File: src/rtl/ac97_cmd_sched_if.sv
// Requester-side handshake of the AC'97 command scheduler: one register
// read/write transaction at a time, accepted with a single-cycle ack.
interface ac97_cmd_sched_if;
    logic        user_req;
    logic        user_rnw;
    logic [6:0]  user_addr;
    logic [15:0] user_wdata;
    logic        user_ack;
    logic [15:0] user_rdata;
    logic        user_rdata_valid;
    logic        user_timeout;

    modport master (
        output user_req, user_rnw, user_addr, user_wdata,
        input  user_ack, user_rdata, user_rdata_valid, user_timeout
    );

    modport slave (
        input  user_req, user_rnw, user_addr, user_wdata,
        output user_ack, user_rdata, user_rdata_valid, user_timeout
    );
endinterface

File: src/rtl/ac97_cmd_sched.sv
// AC-link command slot 1/2 owner: brings the codec up (reset, volumes, power
// poll), then serves one requester with one register command per frame.
module ac97_cmd_sched #(
    parameter logic [15:0] MASTER_VOL     = 16'h0000,
    parameter logic [15:0] PCM_VOL        = 16'h0808,
    parameter int unsigned TIMEOUT_FRAMES = 4,
    parameter int unsigned POLL_LIMIT     = 255
) (
    input  logic               ac97_bitclk,
    input  logic               rst,
    input  logic               ac97_strobe,
    input  logic [19:0]        ac97_in_slot1,
    input  logic               ac97_in_slot1_valid,
    input  logic [19:0]        ac97_in_slot2,
    output logic [19:0]        ac97_out_slot1,
    output logic               ac97_out_slot1_valid,
    output logic [19:0]        ac97_out_slot2,
    output logic               ac97_out_slot2_valid,
    ac97_cmd_sched_if.slave    user,
    output logic               codec_ready,
    output logic               init_error
);

    typedef enum logic [2:0] {
        S_RST, S_MVOL, S_PVOL, S_POLL, S_PWAIT, S_IDLE, S_UWAIT
    } state_t;

    localparam logic [3:0] TMO        = 4'(TIMEOUT_FRAMES);
    localparam logic [7:0] PLIM       = 8'(POLL_LIMIT);
    localparam logic [6:0] REG_RESET  = 7'h00;
    localparam logic [6:0] REG_MVOL   = 7'h02;
    localparam logic [6:0] REG_PVOL   = 7'h18;
    localparam logic [6:0] REG_PWR    = 7'h26;

    state_t      r_state;
    logic [19:0] r_slot1;
    logic        r_slot1_v;
    logic [19:0] r_slot2;
    logic        r_slot2_v;
    logic [3:0]  r_frame_cnt;
    logic [7:0]  r_poll_cnt;
    logic [6:0]  r_uaddr;
    logic        r_ack;
    logic [15:0] r_rdata;
    logic        r_rvalid;
    logic        r_tmo;
    logic        r_ready;
    logic        r_err;

    state_t      w_state_nxt;
    logic        w_load;
    logic        w_rnw;
    logic [6:0]  w_addr;
    logic [15:0] w_wdata;
    logic [3:0]  w_frame_nxt;
    logic [3:0]  w_frame_inc;
    logic [7:0]  w_poll_nxt;
    logic [7:0]  w_poll_inc;
    logic        w_ack;
    logic        w_rvalid;
    logic        w_tmo;
    logic        w_ready_set;
    logic        w_err_set;
    logic        w_fail;
    logic [6:0]  w_stat_addr;
    logic        w_unused;

    assign w_stat_addr = ac97_in_slot1[18:12];
    assign w_frame_inc = (r_frame_cnt == 4'hF) ? r_frame_cnt : r_frame_cnt + 4'd1;
    assign w_poll_inc  = (r_poll_cnt == 8'hFF) ? r_poll_cnt : r_poll_cnt + 8'd1;
    assign w_unused    = ^{ac97_in_slot1[19], ac97_in_slot1[11:0], ac97_in_slot2[3:0]};

    // NOTE: every variable gets a default before the case so no latch is inferred.
    always_comb begin
        w_state_nxt = r_state;
        w_load      = 1'b0;
        w_rnw       = 1'b0;
        w_addr      = 7'h00;
        w_wdata     = 16'h0000;
        w_frame_nxt = r_frame_cnt;
        w_poll_nxt  = r_poll_cnt;
        w_ack       = 1'b0;
        w_rvalid    = 1'b0;
        w_tmo       = 1'b0;
        w_ready_set = 1'b0;
        w_err_set   = 1'b0;
        w_fail      = 1'b0;
        case (r_state)
            S_RST: begin
                w_load = 1'b1; w_addr = REG_RESET; w_wdata = 16'h0000;
                w_state_nxt = S_MVOL;
            end
            S_MVOL: begin
                w_load = 1'b1; w_addr = REG_MVOL; w_wdata = MASTER_VOL;
                w_state_nxt = S_PVOL;
            end
            S_PVOL: begin
                w_load = 1'b1; w_addr = REG_PVOL; w_wdata = PCM_VOL;
                w_state_nxt = S_POLL;
            end
            S_POLL: begin
                w_load = 1'b1; w_rnw = 1'b1; w_addr = REG_PWR;
                w_frame_nxt = 4'd0;
                w_state_nxt = S_PWAIT;
            end
            S_PWAIT: begin
                w_frame_nxt = w_frame_inc;
                if (ac97_in_slot1_valid && w_stat_addr == REG_PWR) begin
                    if (ac97_in_slot2[7:4] == 4'hF) begin
                        w_ready_set = 1'b1;
                        w_state_nxt = S_IDLE;
                    end else begin
                        w_fail = 1'b1;
                    end
                end else if (w_frame_inc >= TMO) begin
                    w_fail = 1'b1;
                end
                if (w_fail) begin
                    w_poll_nxt  = w_poll_inc;
                    w_err_set   = (w_poll_inc >= PLIM);
                    w_state_nxt = S_POLL;
                end
            end
            S_IDLE: begin
                if (user.user_req) begin
                    w_load  = 1'b1;
                    w_ack   = 1'b1;
                    w_rnw   = user.user_rnw;
                    w_addr  = user.user_addr;
                    w_wdata = user.user_wdata;
                    if (user.user_rnw) begin
                        w_frame_nxt = 4'd0;
                        w_state_nxt = S_UWAIT;
                    end
                end
            end
            S_UWAIT: begin
                w_frame_nxt = w_frame_inc;
                // A match on the final frame beats the timeout.
                if (ac97_in_slot1_valid && w_stat_addr == r_uaddr) begin
                    w_rvalid    = 1'b1;
                    w_state_nxt = S_IDLE;
                end else if (w_frame_inc >= TMO) begin
                    w_tmo       = 1'b1;
                    w_state_nxt = S_IDLE;
                end
            end
            default: w_state_nxt = S_RST;
        endcase
    end

    // NOTE: sequential state uses non-blocking assignments so all registers
    // sample the same pre-edge values.
    always_ff @(posedge ac97_bitclk or posedge rst) begin
        if (rst) begin
            r_state <= S_RST;
        end else if (ac97_strobe) begin
            r_state <= w_state_nxt;
        end
    end

    always_ff @(posedge ac97_bitclk or posedge rst) begin
        if (rst) begin
            r_slot1     <= 20'h0;
            r_slot1_v   <= 1'b0;
            r_slot2     <= 20'h0;
            r_slot2_v   <= 1'b0;
            r_frame_cnt <= 4'd0;
            r_poll_cnt  <= 8'd0;
            r_uaddr     <= 7'h00;
            r_ack       <= 1'b0;
            r_rdata     <= 16'h0000;
            r_rvalid    <= 1'b0;
            r_tmo       <= 1'b0;
            r_ready     <= 1'b0;
            r_err       <= 1'b0;
        end else begin
            r_ack    <= 1'b0;
            r_rvalid <= 1'b0;
            r_tmo    <= 1'b0;
            if (ac97_strobe) begin
                r_frame_cnt <= w_frame_nxt;
                r_poll_cnt  <= w_poll_nxt;
                r_ack       <= w_ack;
                r_rvalid    <= w_rvalid;
                r_tmo       <= w_tmo;
                // A command occupies exactly one frame; slots clear unless reloaded.
                if (w_load) begin
                    r_slot1   <= {w_rnw, w_addr, 12'h000};
                    r_slot1_v <= 1'b1;
                    r_slot2   <= w_rnw ? 20'h0 : {w_wdata, 4'h0};
                    r_slot2_v <= ~w_rnw;
                end else begin
                    r_slot1   <= 20'h0;
                    r_slot1_v <= 1'b0;
                    r_slot2   <= 20'h0;
                    r_slot2_v <= 1'b0;
                end
                if (w_ack && w_rnw) r_uaddr <= w_addr;
                if (w_rvalid)       r_rdata <= ac97_in_slot2[19:4];
                if (w_ready_set)    r_ready <= 1'b1;
                if (w_err_set)      r_err   <= 1'b1;
            end
        end
    end

    assign ac97_out_slot1        = r_slot1;
    assign ac97_out_slot1_valid  = r_slot1_v;
    assign ac97_out_slot2        = r_slot2;
    assign ac97_out_slot2_valid  = r_slot2_v;
    assign user.user_ack         = r_ack;
    assign user.user_rdata       = r_rdata;
    assign user.user_rdata_valid = r_rvalid;
    assign user.user_timeout     = r_tmo;
    assign codec_ready           = r_ready;
    assign init_error            = r_err;

endmodule

File: src/flat_wrapper.sv
// flat-port wrapper written by rule: the top's interface ports become plain ports
module ac97_cmd_sched_flat 
#(
    parameter logic [15:0] MASTER_VOL     = 16'h0000,
    parameter logic [15:0] PCM_VOL        = 16'h0808,
    parameter int unsigned TIMEOUT_FRAMES = 4,
    parameter int unsigned POLL_LIMIT     = 255
)
  (ac97_bitclk, rst, ac97_strobe, ac97_in_slot1, ac97_in_slot1_valid, ac97_in_slot2, ac97_out_slot1, ac97_out_slot1_valid, ac97_out_slot2, ac97_out_slot2_valid, codec_ready, init_error, user_user_req, user_user_rnw, user_user_addr, user_user_wdata, user_user_ack, user_user_rdata, user_user_rdata_valid, user_user_timeout);
  ac97_cmd_sched_if user_i ();
  input  logic ac97_bitclk;
  input  logic rst;
  input  logic ac97_strobe;
  input  logic [19:0] ac97_in_slot1;
  input  logic ac97_in_slot1_valid;
  input  logic [19:0] ac97_in_slot2;
  output logic [19:0] ac97_out_slot1;
  output logic ac97_out_slot1_valid;
  output logic [19:0] ac97_out_slot2;
  output logic ac97_out_slot2_valid;
  output logic codec_ready;
  output logic init_error;
  input wire logic [$bits(user_i.user_req)-1:0] user_user_req;
  input wire logic [$bits(user_i.user_rnw)-1:0] user_user_rnw;
  input wire logic [$bits(user_i.user_addr)-1:0] user_user_addr;
  input wire logic [$bits(user_i.user_wdata)-1:0] user_user_wdata;
  output wire logic [$bits(user_i.user_ack)-1:0] user_user_ack;
  output wire logic [$bits(user_i.user_rdata)-1:0] user_user_rdata;
  output wire logic [$bits(user_i.user_rdata_valid)-1:0] user_user_rdata_valid;
  output wire logic [$bits(user_i.user_timeout)-1:0] user_user_timeout;
  assign user_i.user_req = user_user_req;
  assign user_i.user_rnw = user_user_rnw;
  assign user_i.user_addr = user_user_addr;
  assign user_i.user_wdata = user_user_wdata;
  assign user_user_ack = user_i.user_ack;
  assign user_user_rdata = user_i.user_rdata;
  assign user_user_rdata_valid = user_i.user_rdata_valid;
  assign user_user_timeout = user_i.user_timeout;
  ac97_cmd_sched #(.MASTER_VOL(MASTER_VOL), .PCM_VOL(PCM_VOL), .TIMEOUT_FRAMES(TIMEOUT_FRAMES), .POLL_LIMIT(POLL_LIMIT)) u_core (.ac97_bitclk(ac97_bitclk), .rst(rst), .ac97_strobe(ac97_strobe), .ac97_in_slot1(ac97_in_slot1), .ac97_in_slot1_valid(ac97_in_slot1_valid), .ac97_in_slot2(ac97_in_slot2), .ac97_out_slot1(ac97_out_slot1), .ac97_out_slot1_valid(ac97_out_slot1_valid), .ac97_out_slot2(ac97_out_slot2), .ac97_out_slot2_valid(ac97_out_slot2_valid), .user(user_i), .codec_ready(codec_ready), .init_error(init_error));
endmodule
File: config.mk
export PLATFORM = ihp-sg13g2
export DESIGN_NAME = ac97_cmd_sched_flat
export DESIGN_NICKNAME = d
export VERILOG_FILES = /design/src/rtl/ac97_cmd_sched_if.sv /design/src/rtl/ac97_cmd_sched.sv /design/src/flat_wrapper.sv
export SDC_FILE = /design/constraint.sdc
export NUM_CORES = 1
export LEC_CHECK = 0
export BUFFER_PORTS_ARGS = -buffer_cell sg13g2_buf_2
export CAP_MARGIN = 20
export CORE_ASPECT_RATIO = 2
export CORE_MARGIN = 30
export CORE_UTILIZATION = 46
export CTS_BUF_LIST = sg13g2_buf_8
export CTS_CLUSTER_SIZE = 5
export DETAILED_ROUTE_END_ITERATION = 8
export PLACE_DENSITY = 0.74
export SLEW_MARGIN = 20
export SYNTH_ARGS = -nofsm -noshare
export SYNTH_HDL_FRONTEND = slang
export SYNTH_SLANG_ARGS = --single-unit
File: constraint.sdc
create_clock -name ac97_bitclk -period 2.35 [get_ports ac97_bitclk]
set_clock_uncertainty 0.05 [all_clocks]
set_input_delay 0.3525 -clock ac97_bitclk [delete_from_list [all_inputs] [get_ports ac97_bitclk]]
set_output_delay 0.3525 -clock ac97_bitclk [all_outputs]
set_load 0.03 [all_outputs]
== Yosys cells after proc, flatten, opt, wreduce, memory -nomap -nowiden ==
Index checks and enable logic that the tools add are counted.
Storage, ports and cells
  bits in registers: 85
  input port bits: 69
  output and inout bits: 63
  word-level logic and storage cells: 92
Cells by class
  add/sub/neg operators: 2
  order comparisons: 2
  eq/ne operators: 16
  mux-type cells: 43
  bitwise operators: 1
  reductions and logical operators: 14
Operators with widths (number)
  20-bit 2-to-1 mux: 3
  16-bit case mux with 2 select lines: 1
  7-bit case mux with 4 select lines: 1
  1-bit 2-to-1 mux: 21
  3-bit 2-to-1 mux: 7
  3-bit case mux with 7 select lines: 1
  16-bit 2-to-1 mux: 1
  4-bit 2-to-1 mux: 3
  4-bit case mux with 3 select lines: 1
  3-bit equality test (second input constant): 3
  3-bit by 1-bit != test with 1-bit output (second input constant): 3
  8-bit by 1-bit adder with 8-bit output (second input constant): 1
  4-bit equality test (second input constant): 2
  8-bit equality test (second input constant): 1
  8-bit >= comparator (second input constant): 1
  8-bit 2-to-1 mux: 1
  2-bit AND reduction: 4
  7-bit by 6-bit equality test with 1-bit output (second input constant): 1
  7-bit equality test: 1
  7-bit 2-to-1 mux: 1
  3-bit by 2-bit equality test with 1-bit output (second input constant): 2
  6-bit AND reduction: 1
  4-bit by 1-bit adder with 4-bit output (second input constant): 1
  4-bit by 3-bit >= comparator with 1-bit output (second input constant): 1
  11 further kinds: 15

== Depth between registers and ports, before layout ==
Gate-level depths: netlist of run 1.
  depth in word-level cells: 9
  gate-level depth with buffers: 7
  depth with buffers taken out: 5

== Least setup slack after synthesis of run 1 ==
OpenSTA, ideal clock, no wires.
  kind: input-to-reg
  start: input ac97_in_slot1[18]
  end: register u_core.r_rdata[0] (netlist: u_core.user.user_rdata[0])
  library setup time: 0.122 ns
  data arrival time: 1.175 ns
  data required time: 2.178 ns
  path slack: 1.003 ns
  cell stages on the path: 7
  path buffers: 2
  path through: xnor2_1 -> nand4_1 -> nor2_1 -> nor2b_1 -> buf_2 -> buf_8 -> mux2_1
Between the ends
  word-level cells in the longest chain between the ends: 5
RTL lines
  start, declared: RTL line flat_wrapper.sv:14  | input logic [19:0] ac97_in_slot1;
  7-bit equality test: RTL line ac97_cmd_sched.sv:140  | if (ac97_in_slot1_valid && w_stat_addr == r_uaddr) begin
  1-bit logical AND: RTL line ac97_cmd_sched.sv:140
  1-bit 2-to-1 mux: RTL line ac97_cmd_sched.sv:140
  1-bit 2-to-1 mux: RTL line ac97_cmd_sched.sv:88  | case (r_state)
  2-bit AND reduction (no line)
  end signal, assigned: RTL line ac97_cmd_sched.sv:200  | if (w_rvalid) r_rdata <= ac97_in_slot2[19:4];
  end, declared: RTL line ac97_cmd_sched.sv:44  | logic [15:0] r_rdata;
Every way passes these cells.
A chain may end at the register's enable or synchronous reset.

== Worst setup path in the final report of run 1 ==
  start: register u_core.r_state[2]
  end: register u_core.r_rdata[3] (netlist: u_core.user.user_rdata[3])
Between the ends
  word-level cells in the longest chain between the ends: 3
RTL lines
  start, declared: RTL line ac97_cmd_sched.sv:35  | state_t r_state;
  start signal, assigned: RTL line ac97_cmd_sched.sv:158  | r_state <= w_state_nxt;
  3-bit equality test: RTL line ac97_cmd_sched.sv:88
  1-bit 2-to-1 mux: RTL line ac97_cmd_sched.sv:88
  2-bit AND reduction (no line)
Every way passes these cells.

==> run_results.csv, run 1 <==
group,metric,value,unit
route,drt-total-wl,13050,um
route,dr.pass1.iters,4,
critical_path,ff2ff_setup_slack,0.73,ns
min_path,holdPathStages,1,
power,max-vdd-ir-drop,4074,uV
die,die_width,139.6,um
critical_path,ff2ff_path_depth,7,
outcome,outcome,"finished with violations",
grt,grt_pass1_wl,19450,um
cts,clk_latency,0.23,ns
critical_path,rr_endpoint,"u_core.user.user_rdata[3]",
critical_path,required,2.41,ns
cts,clk_path_buf_depth,2,
cts,clk_pin_slew,0.03,ns
power,total_leakage_power,375.1,nW
cts,cts_buffers,17,
place,port_buffers,98,
cts,cts-root-buf,"buf_8",
critical_path,worst_setup_path_end_kind,"flop",
die,fp.dieH,219.3,um
critical_path,critPathLaunchType,"flop",
grt,grt-ovfl-total,0,
logic_synthesis,synth_cell_types,32,
run,maxCapViolations,0,
critical_path,critical_path_class,"flop to flop",
cts,cts_tree,"done",
cts,cts_max_level,4,
sta,fin_crit_sh,68.88,%
finish,drive_gt1_share,27.79,%
grt,grt_pass1_vias,2755,
route,ant_nets,0,
route,num_vias,2516,
route,drc,0,
sta,fin_crit,1.619,ns
logic_synthesis,ys_seq_elements,69,
outcome,violations,"max-fanout violations",
min_path,hp-class,"flop to flop",
finish,final_nets,499,
critical_path,cp.arrival,1.68,ns
sta,worstMarginPinSlew,0.4390,ns
grt,grtUsageTotal,5.952,%
cts,cts_resized,0,
place,dp.final_hpwl,10810,um
logic_synthesis,syn_avg_cell_area,19.58,um2
cts,postCtsSetupBuffers,0,
finish,areaGrowthSynthToFinish,24.28,%
sta,hold_viol,0,
grt,grt_max_degree,17,
critical_path,crit_fanout,8,
critical_path,reg2reg_from,"u_core.r_state[2]",
die,nWellTaps,0,
finish,antenna_cells,0,
logic_synthesis,yosysWarnings,1,
finish,nFillCells,674,
logic_synthesis,syn-cell-area,0.005835,mm2
min_path,holdPathEnd,"u_core.init_error",
die,dieArea,0.03062,mm2
sta,rsz0062_at_grt,"no",
sta,setup_viol_count_final,0,
finish,final_common_cell,"buf_2",
finish,final_cell_mix,"buf_2 (99), dfrbpq_1 (69), mux2_1 (30)",
cts,cts_sinks,69,
sta,final.setup.tns,0,ns
sta,drv_fanout,1,
die,coreArea,0.01257,mm2
die,num_rows,42,
route,wire_per_inst,29.73,um
power,p_total,3.516,mW
sta,slew_violations,0,
cts,cts_hold_buffers,0,
logic_synthesis,syn-instance-count,298,
sta,slew_headroom,82.49,%
min_path,hold_start,"u_core.init_error",
route,post_drt_via_cell_ratio,5.731,
power,pwr_density_cell,484.8,mW/mm2
logic_synthesis,seq_area_frac_synth,57.93,%
sta,fmax,617.8,MHz
place,gp_congestion,0.5913,
die,start_util,46.41,%
die,num_io_pins,132,
grt,antenna_found_initial,0,
route,dr.first_iter.drc_count,122,
==> cell type report <==
class / instances / area (um2) / share of cell area, %
Clock buffer: 17 / 401.0 / 5.529
Clock inverter: 11 / 59.88 / 0.8256
Inverter: 13 / 70.76 / 0.9757
Multi-Input combinational cell: 188 / 2121 / 29.25
Sequential cell: 69 / 3380 / 46.61
Tie cell: 16 / 116.1 / 1.601
Timing Repair Buffer: 125 / 1103 / 15.21
==> state kept, by name, summed over array words and instances, names as in the netlist, 3 cells and up <==
register                cells
u_core.ac97_out_slot2      16
u_core.user.user_rdata     16
u_core.r_frame_cnt          4
u_core.ac97_out_slot1       8
u_core.r_uaddr              7
u_core.r_state              3
u_core.r_poll_cnt           8
==> per-stage QoR <==
step | hold WS (ns) | util (%) | setup WS, ns | cell area (um2) | instances
2_1_floorplan | 0.2188 | - | 0.5353 | 5944 | 313
3_3_place_gp | 0.2260 | 54.01 | 0.5435 | 6791 | 411
3_5_place_dp | 0.2246 | 54.01 | 0.5317 | 6791 | 411
4_1_cts | 0.2322 | 57.68 | 0.7279 | 7252 | 439
5_1_grt | 0.2414 | 57.68 | 0.5815 | 7252 | 439
6_report | 0.2297 | 57.68 | 0.7312 | 7252 | 439
==> critical path, cell delays in order (launching register included) <==
cell and delay, ns:
dfrbpq_1 0.21, buf_1 0.16, inv_1 0.11, nor2_1 0.10, nand3_1 0.12, nor2b_1 0.37, buf_1 0.20, mux2_1 0.17
==> metal layers <==
| layer | vias to the layer above | track usage [%] | wire (um) |
|---|---|---|---|
| Metal4 | 0 | 0 | 213 |
| Metal2 | 1146 | 13.51 | 6237 |
| Metal3 | 46 | 10.58 | 6600 |
| Metal5 | - | 0 | 0 |
| Metal1 | 1324 | - | - |
==> worst max-delay path by stage <==
| stage | start | endpoint | depth (start not counted) |
|---|---|---|---|
| 2_1_floorplan | rst | u_core.ac97_out_slot1[12] | 1 |
| 3_3_place_gp | ac97_in_slot1[18] | u_core.user.user_rdata[0] | 7 |
| 3_5_place_dp | ac97_in_slot1[15] | u_core.user.user_rdata[3] | 7 |
| 4_1_cts | u_core.r_state[2] | u_core.user.user_rdata[3] | 7 |
| 5_1_grt | u_core.r_state[2] | u_core.user.user_rdata[3] | 7 |
| 6_report | u_core.r_state[2] | u_core.user.user_rdata[3] | 7 |
==> cells in the mapped netlist <==
library cell,instances,area share (%)
nor4_2,1,0.37
nor2b_2,1,0.22
a21o_1,16,3.5
xnor2_1,8,2.0
nand2b_1,2,0.31
mux2_1,30,9.3
nor4_1,2,0.37
buf_2,3,0.47
or2_1,4,0.62
tielo,1,0.12
dfrbpq_1,69,58
nand3_1,10,1.6
nor3_1,5,0.78
nand3b_1,3,0.65
buf_1,22,2.7
buf_8,1,0.40
and4_1,4,1.0
nand2_1,17,2.1
nor2_2,1,0.19
a22oi_1,3,0.56
a21oi_1,19,3.0
inv_1,13,1.2
nor2b_1,18,2.8
o21ai_1,10,1.6
a221oi_1,2,0.50
a21oi_2,1,0.25
nand4_1,6,1.1
nor3_2,1,0.28
nor2_1,16,2.0
and2_1,6,0.93
buf_16,1,0.78
and3_1,2,0.44
==> logic make-up after synthesis <==
group | Yosys count | synth area share, %
AO/OA/AOI/OAI | 51 | 9.296
XOR/XNOR | 8 | 1.990
buffers and inverters | 40 | 5.597
flip-flops | 69 | 57.93
multiplexers | 30 | 9.329
other | 1 | 0.1244
AND/OR/NAND/NOR | 99 | 15.73
==> where the power goes <==
part / switching, mW / internal, mW
Sequential: 0.0990 / 1.88
Combinational: 0.407 / 0.269
Clock: 0.323 / 0.539
Total: 0.829 / 2.69
Power figures use the tool's default switching activity.
==> inputs of run 2 (changes only) <==
--- a/config.mk
+++ b/config.mk
@@ -5,6 +5,7 @@
 export SDC_FILE = /design/constraint.sdc
 export NUM_CORES = 1
 export LEC_CHECK = 0
+export ABC_AREA = 1
 export BUFFER_PORTS_ARGS = -buffer_cell sg13g2_buf_2
 export CAP_MARGIN = 20
 export CORE_ASPECT_RATIO = 2
@@ -13,7 +14,7 @@
 export CTS_BUF_LIST = sg13g2_buf_8
 export CTS_CLUSTER_SIZE = 5
 export DETAILED_ROUTE_END_ITERATION = 8
-export PLACE_DENSITY = 0.74
+export PLACE_DENSITY = 0.76
 export SLEW_MARGIN = 20
 export SYNTH_ARGS = -nofsm -noshare
 export SYNTH_HDL_FRONTEND = slang
==> constraint.sdc (replaced) <==
create_clock -name ac97_bitclk -period 1.4 [get_ports ac97_bitclk]
set_clock_uncertainty 0.05 [all_clocks]
set_input_delay 0.21 -clock ac97_bitclk [delete_from_list [all_inputs] [get_ports ac97_bitclk]]
set_output_delay 0.21 -clock ac97_bitclk [all_outputs]
set_load 0.03 [all_outputs]
==> run_results.csv, run 2 <==
group,metric,value,unit
outcome,outcome,"finished with violations",
outcome,violations,"max-fanout violations",
logic_synthesis,synth_xor_area_share,1.216,%
critical_path,crit_fanout,5,
cts,cts_hold_buffers,0,
logic_synthesis,yosysWarnings,1,
sta,fin_crit_sh,93.48,%
sta,worst_slack,0.09125,ns
power,total_leakage_power,373.2,nW
run,maxCapViolations,0,
power,p_total,6.257,mW
finish,final_common_cell,"buf_2",
logic_synthesis,synth_compound_area_share,10.49,%
grt,grt_pass1_wl,20340,um
route,wl_metal3,6012,um
logic_synthesis,yosysTopAreaCell,"dfrbpq_1",
logic_synthesis,synth_comb_area_leader,"simple AND/OR/NAND/NOR gates",
grt,grtUsageTotal,6.148,%
place,gp_congestion,0.6031,
critical_path,worst_setup_path_end_kind,"flop",
grt,grt-ovfl-total,0,
critical_path,cp.arrival,1.37,ns
cts,cts_buffers,17,
finish,final_cell_area,0.007497,mm2
route,drt-total-wl,13640,um
sta,fmax,764.1,MHz
critical_path,critPathLaunchType,"flop",
route,dr.pass1.iters,4,
finish,final_nets,570,
cts,cts_max_level,4,
place,dp_slack,0.09207,ns
logic_synthesis,ys_top_cells_by_area,"dfrbpq_1 (57%), nand2_1 (7.2%), mux2_1 (6.4%)",
sta,slew_headroom,83.99,%
sta,drv_fanout,1,
finish,final_cell_mix,"buf_2 (104), dfrbpq_1 (69), nand2_1 (59)",
die,num_io_pins,132,
grt,antenna_found_initial,0,
cts,clk_path_buf_depth,2,
cts,clk_pin_slew,0.03,ns
cts,clk_latency,0.23,ns
grt,grt_max_degree,17,
power,max-vdd-ir-drop,4785,uV
critical_path,critical_path_class,"flop to flop",
finish,antenna_cells,0,
logic_synthesis,syn-instance-count,359,
die,coreArea,0.01273,mm2
sta,hold_viol,0,
route,dr.first_iter.drc_count,154,
place,dp.final_hpwl,11340,um
min_path,hp-class,"input port to flop",
cts,cts_sinks,69,
logic_synthesis,yosys-top-cells-count,"dfrbpq_1 (69), nand2_1 (59), inv_1 (48)",
route,wl_metal2,7293,um
logic_synthesis,yosysTopAreaCellShare,56.64,%
cts,cts_tree,"done",
place,dpl_cell_area,0.006993,mm2
logic_synthesis,synth_simple_gate_area_share,16.60,%
die,die_width,140.5,um
sta,worstMarginPinSlew,0.4015,ns
route,wire_per_inst,26.74,um
route,num_vias,2737,
place,port_buffers,98,
power,pwr_density_cell,834.6,mW/mm2
route,ant_nets,0,
cts,cts-root-buf,"buf_8",
logic_synthesis,synth_flop_cell,"dfrbpq_1",
logic_synthesis,synthMuxAreaShare,6.719,%
die,num_rows,42,
logic_synthesis,synth_cell_types,27,
sta,setup_viol_count_final,0,
logic_synthesis,synth_most_common_cell,"dfrbpq_1",
die,dieArea,0.03107,mm2
logic_synthesis,syn_avg_cell_area,16.62,um2
critical_path,required,1.46,ns
logic_synthesis,syn-cell-area,0.005968,mm2
finish,drive_gt1_share,27.25,%
route,wl_metal4,332,um
route,drc,0,
sta,fin_crit,1.309,ns
die,start_util,46.89,%
finish,nFillCells,682,
route,post_drt_via_cell_ratio,5.367,
die,nWellTaps,0,
logic_synthesis,seq_area_frac_synth,56.64,%
logic_synthesis,ys_seq_elements,69,
sta,slew_violations,0,
die,fp.dieH,221.1,um
finish,areaGrowthSynthToFinish,25.63,%
grt,grt_pass1_vias,2853,
[run 2: cell types whose count changed after synthesis, sizes merged, moves of 4 or more]
cell	change
a21o	-9
a21oi	-5
and2	-6
and4	-4
inv	+39
mux2	-8
nand2	+44
nand2b	+7
nand4	-4
nor2	+6
nor2b	-11
o21ai	+30
or2	-4
[run 2: final cells by class]
type                            instances  area (um2)  share of cell area [%]
Sequential cell                        69        3380                   45.09
Multi-Input combinational cell        213        2094                   27.93
Timing Repair Buffer                  132        1154                   15.39
Clock buffer                           17       401.0                   5.348
Inverter                               52       292.1                   3.896
Tie cell                               16       116.1                   1.549
Clock inverter                         11       59.88                  0.7986
[run 2: critical path, stage by stage (launching register included)]
cell and delay, ns:
dfrbpq_1 0.24, nand2_1 0.13, nor3_2 0.12, nand3_1 0.21
nor3_1 0.21, a21oi_1 0.09, nor2_2 0.07, nand2_1 0.06
nand2_1 0.03
[run 2: cell families (layout without fill, tap and decap cells)]
family,Yosys count,count (layout)
buffers and inverters,76,212
AO/OA/AOI/OAI,65,65
XOR/XNOR,5,5
other,1,16
multiplexers,22,22
AND/OR/NAND/NOR,121,121
flip-flops,69,69
[run 2: repair_timing]
item	4_1_cts	5_1_grt
setup buffers	0	5
resized for setup	0	1
endpoints found under the setup margin	0	3
[run 2: final timing paths]
kind / end / slack [ns] / cells after the start / from
max: u_core.init_error / 0.09 / 8 / u_core.r_poll_cnt[1]
min: u_core.ac97_out_slot2[8] / 0.11 / 3 / user_user_wdata[4]
max reg2reg: u_core.init_error / 0.09 / 8 / u_core.r_poll_cnt[1]
min reg2reg: u_core.codec_ready / 0.23 / 1 / u_core.codec_ready
max in group asynchronous: u_core.r_poll_cnt[3] / 0.66 / 4 / rst
min in group asynchronous: u_core.init_error / 0.19 / 2 / rst
[run 2: routing by layer]
metal / vias up / global-route usage [%] / share of wire (%)
Metal4: 0 / 0.08892 / 2.4
Metal1: 1478 / - / -
Metal2: 1201 / 15.83 / 53
Metal3: 58 / 9.376 / 44
Metal5: - / 0 / 0
[run 2: power breakdown]
group	internal (mW)	switching [mW]
registers	3.27	0.184
logic	0.521	0.827
clock network	0.905	0.553
total	4.69	1.56
[run 2: metrics by stage]
stage / setup TNS (ns) / instances / utilization (%) / hold WS (ns)
global route: -0.006107 / 510 / 58.91 / 0.09762
detailed placement: 0 / 477 / 54.95 / 0.2253
CTS: 0 / 505 / 58.57 / 0.09686
finish: 0 / 510 / 58.91 / 0.1087
global placement: 0 / 477 / 54.95 / 0.2218
floorplan: 0 / 374 / - / 0.2114
==> inputs of run 3 (changes only) <==
--- a/config.mk
+++ b/config.mk
@@ -14,6 +14,7 @@
 export CTS_BUF_LIST = sg13g2_buf_8
 export CTS_CLUSTER_SIZE = 5
 export DETAILED_ROUTE_END_ITERATION = 8
+export MAX_ROUTING_LAYER = Metal4
 export PLACE_DENSITY = 0.76
 export SLEW_MARGIN = 20
 export SYNTH_ARGS = -nofsm -noshare
==> constraint.sdc (replaced) <==
create_clock -name ac97_bitclk -period 1.1 [get_ports ac97_bitclk]
set_clock_uncertainty 0.05 [all_clocks]
set_input_delay 0.165 -clock ac97_bitclk [delete_from_list [all_inputs] [get_ports ac97_bitclk]]
set_output_delay 0.165 -clock ac97_bitclk [all_outputs]
set_load 0.03 [all_outputs]
==> run_results.csv, run 3 (synthesis results as in run 2) <==
group,metric,value,unit
finish,final_nets,661,
sta,rsz0062_at_grt,"yes",
critical_path,cp.arrival,1.25,ns
power,p_total,8.625,mW
grt,grt_pass1_vias,3111,
min_path,hp-class,"input port to flop",
cts,cts_sinks,69,
cts,cts_tree,"done",
route,wl_metal3,6371,um
finish,layout.cells.non_filler,601,
sta,slew_violations,0,
finish,drive_gt1_share,34.78,%
cts,cts-root-buf,"buf_8",
sta,worst_slack,-0.09947,ns
outcome,violations,"max-fanout violations, negative setup slack",
route,ant_nets,0,
die,fp.dieH,221.1,um
critical_path,crit_chain,"xnor2_1, nand3_1, nor2_1, nor2b_2, nand2_2, buf_8, mux2_1",
finish,areaGrowthSynthToFinish,43.05,%
sta,final.setup.tns,-2.119,ns
place,gp_congestion,0.7308,
cts,cts_max_level,4,
grt,grt_pass1_wl,21700,um
sta,worstMarginPinSlew,0.2408,ns
route,drt-total-wl,15320,um
finish,antenna_cells,0,
cts,cts_buffers,17,
outcome,outcome,"finished with violations",
route,dr.first_iter.drc_count,181,
critical_path,crit_fanout,6,
sta,drv_fanout,1,
critical_path,critPathLaunchType,"flop",
route,post_drt_via_cell_ratio,5.346,
die,num_rows,42,
die,num_io_pins,132,
route,dr.pass1.iters,4,
critical_path,cpMaxStageDelayCell,"dfrbpq_2",
run,maxCapViolations,0,
route,num_vias,3213,
die,die_width,140.5,um
cts,cts_hold_buffers,0,
cts,clk_latency,0.23,ns
sta,setup_viol_count_final,30,
critical_path,required,1.15,ns
grt,grtUsageTotal,9.033,%
grt,grt_max_degree,17,
critical_path,ff2ff_setup_slack,-0.1,ns
power,total_leakage_power,326.3,nW
critical_path,critical-path-max-stage-delay,0.19,ns
critical_path,worst_setup_path_end_kind,"flop",
sta,hold_viol,0,
grt,antenna_found_initial,0,
place,dp.final_hpwl,11780,um
sta,slew_headroom,90.39,%
route,wl_metal4,683,um
sta,fmax,833.7,MHz
grt,grt-ovfl-total,0,
route,wire_per_inst,25.49,um
route,wl_metal2,8263,um
place,port_buffers,98,
finish,final_common_cell,"buf_2",
sta,fin_crit,1.199,ns
finish,final_core_util,67.08,%
critical_path,critical_path_class,"flop to flop",
die,nWellTaps,0,
power,max-vdd-ir-drop,7049,uV
finish,final_cell_mix,"buf_2 (114), buf_1 (95), dfrbpq_1 (61)",
die,start_util,46.89,%
route,drc,0,
power,pwr_density_cell,1010,mW/mm2
sta,fin_crit_sh,109.0,%
place,place_inst,537,
die,dieArea,0.03107,mm2
die,coreArea,0.01273,mm2
cts,clk_path_buf_depth,2,
cts,clk_pin_slew,0.03,ns
[run 3: cell count changes in the layout (fill, tap and decap cells not counted), moves of 10 or more]
cell     previous run  this run
buf_1              27        95
buf_2             104       114
buf_8              17        27
inv_1              58        48
nand2_1            59        46
nand2_2             2        15
[run 3: area by class of cell]
class | instances | area (um2)
clock buffer | 17 | 401.0
clock inverter | 11 | 59.88
fill | 614 | 4189
inverter | 52 | 328.4
multi-input combinational | 213 | 2219
sequential | 69 | 3395
tie | 16 | 116.1
timing repair buffer | 223 | 2018
[run 3: repair_timing]
action                     4_1_cts  5_1_grt
pin swaps                       13       27
setup buffers                   12       26
gates resized for setup         21       53
setup endpoints to repair       48       63
[run 3: stage by stage]
| stage | instance area, um2 | worst slack, ns | hold slack (ns) |
|---|---|---|---|
| floorplan | 6078 | 0.01918 | 0.2114 |
| global placement | 7493 | -0.1509 | 0.2221 |
| detailed placement | 7493 | -0.1792 | 0.2252 |
| CTS | 8130 | -0.07765 | 0.04452 |
| global route | 8537 | -0.1749 | 0.04202 |
| finish | 8537 | -0.09947 | 0.06341 |
[run 3: layer usage]
layer / share of wire [%] / up-vias / track usage [%]
Metal5: 0 / - / -
Metal4: 4.5 / 0 / 0
Metal3: 42 / 110 / 9.512
Metal2: 54 / 1443 / 17.44
Metal1: - / 1660 / -
[run 3: critical path: cells and delay by family (launching register included)]
kind,cells,cell delay [ns]
xor+xnor,1,0.08
mux,1,0.14
flops,1,0.19
buf+inv,1,0.13
simple gates,4,0.49
[run 3: worst paths after layout]
| kind | start | depth (start not counted) | to |
|---|---|---|---|
| min in group asynchronous | rst | 2 | u_core.user.user_ack |
| max | u_core.r_uaddr[4] | 7 | u_core.user.user_rdata[10] |
| min | user_user_wdata[10] | 3 | u_core.ac97_out_slot2[14] |
| min reg2reg | u_core.codec_ready | 1 | u_core.codec_ready |
| max in group asynchronous | rst | 4 | u_core.ac97_out_slot1[17] |
| max reg2reg | u_core.r_uaddr[4] | 7 | u_core.user.user_rdata[10] |
[run 3: where the power goes]
group          total (mW)  internal, mW  switching, mW
Combinational        2.37          1.06           1.31
Sequential           4.41          4.18          0.221
Clock                1.85          1.15          0.695
Total                8.62          6.40           2.23
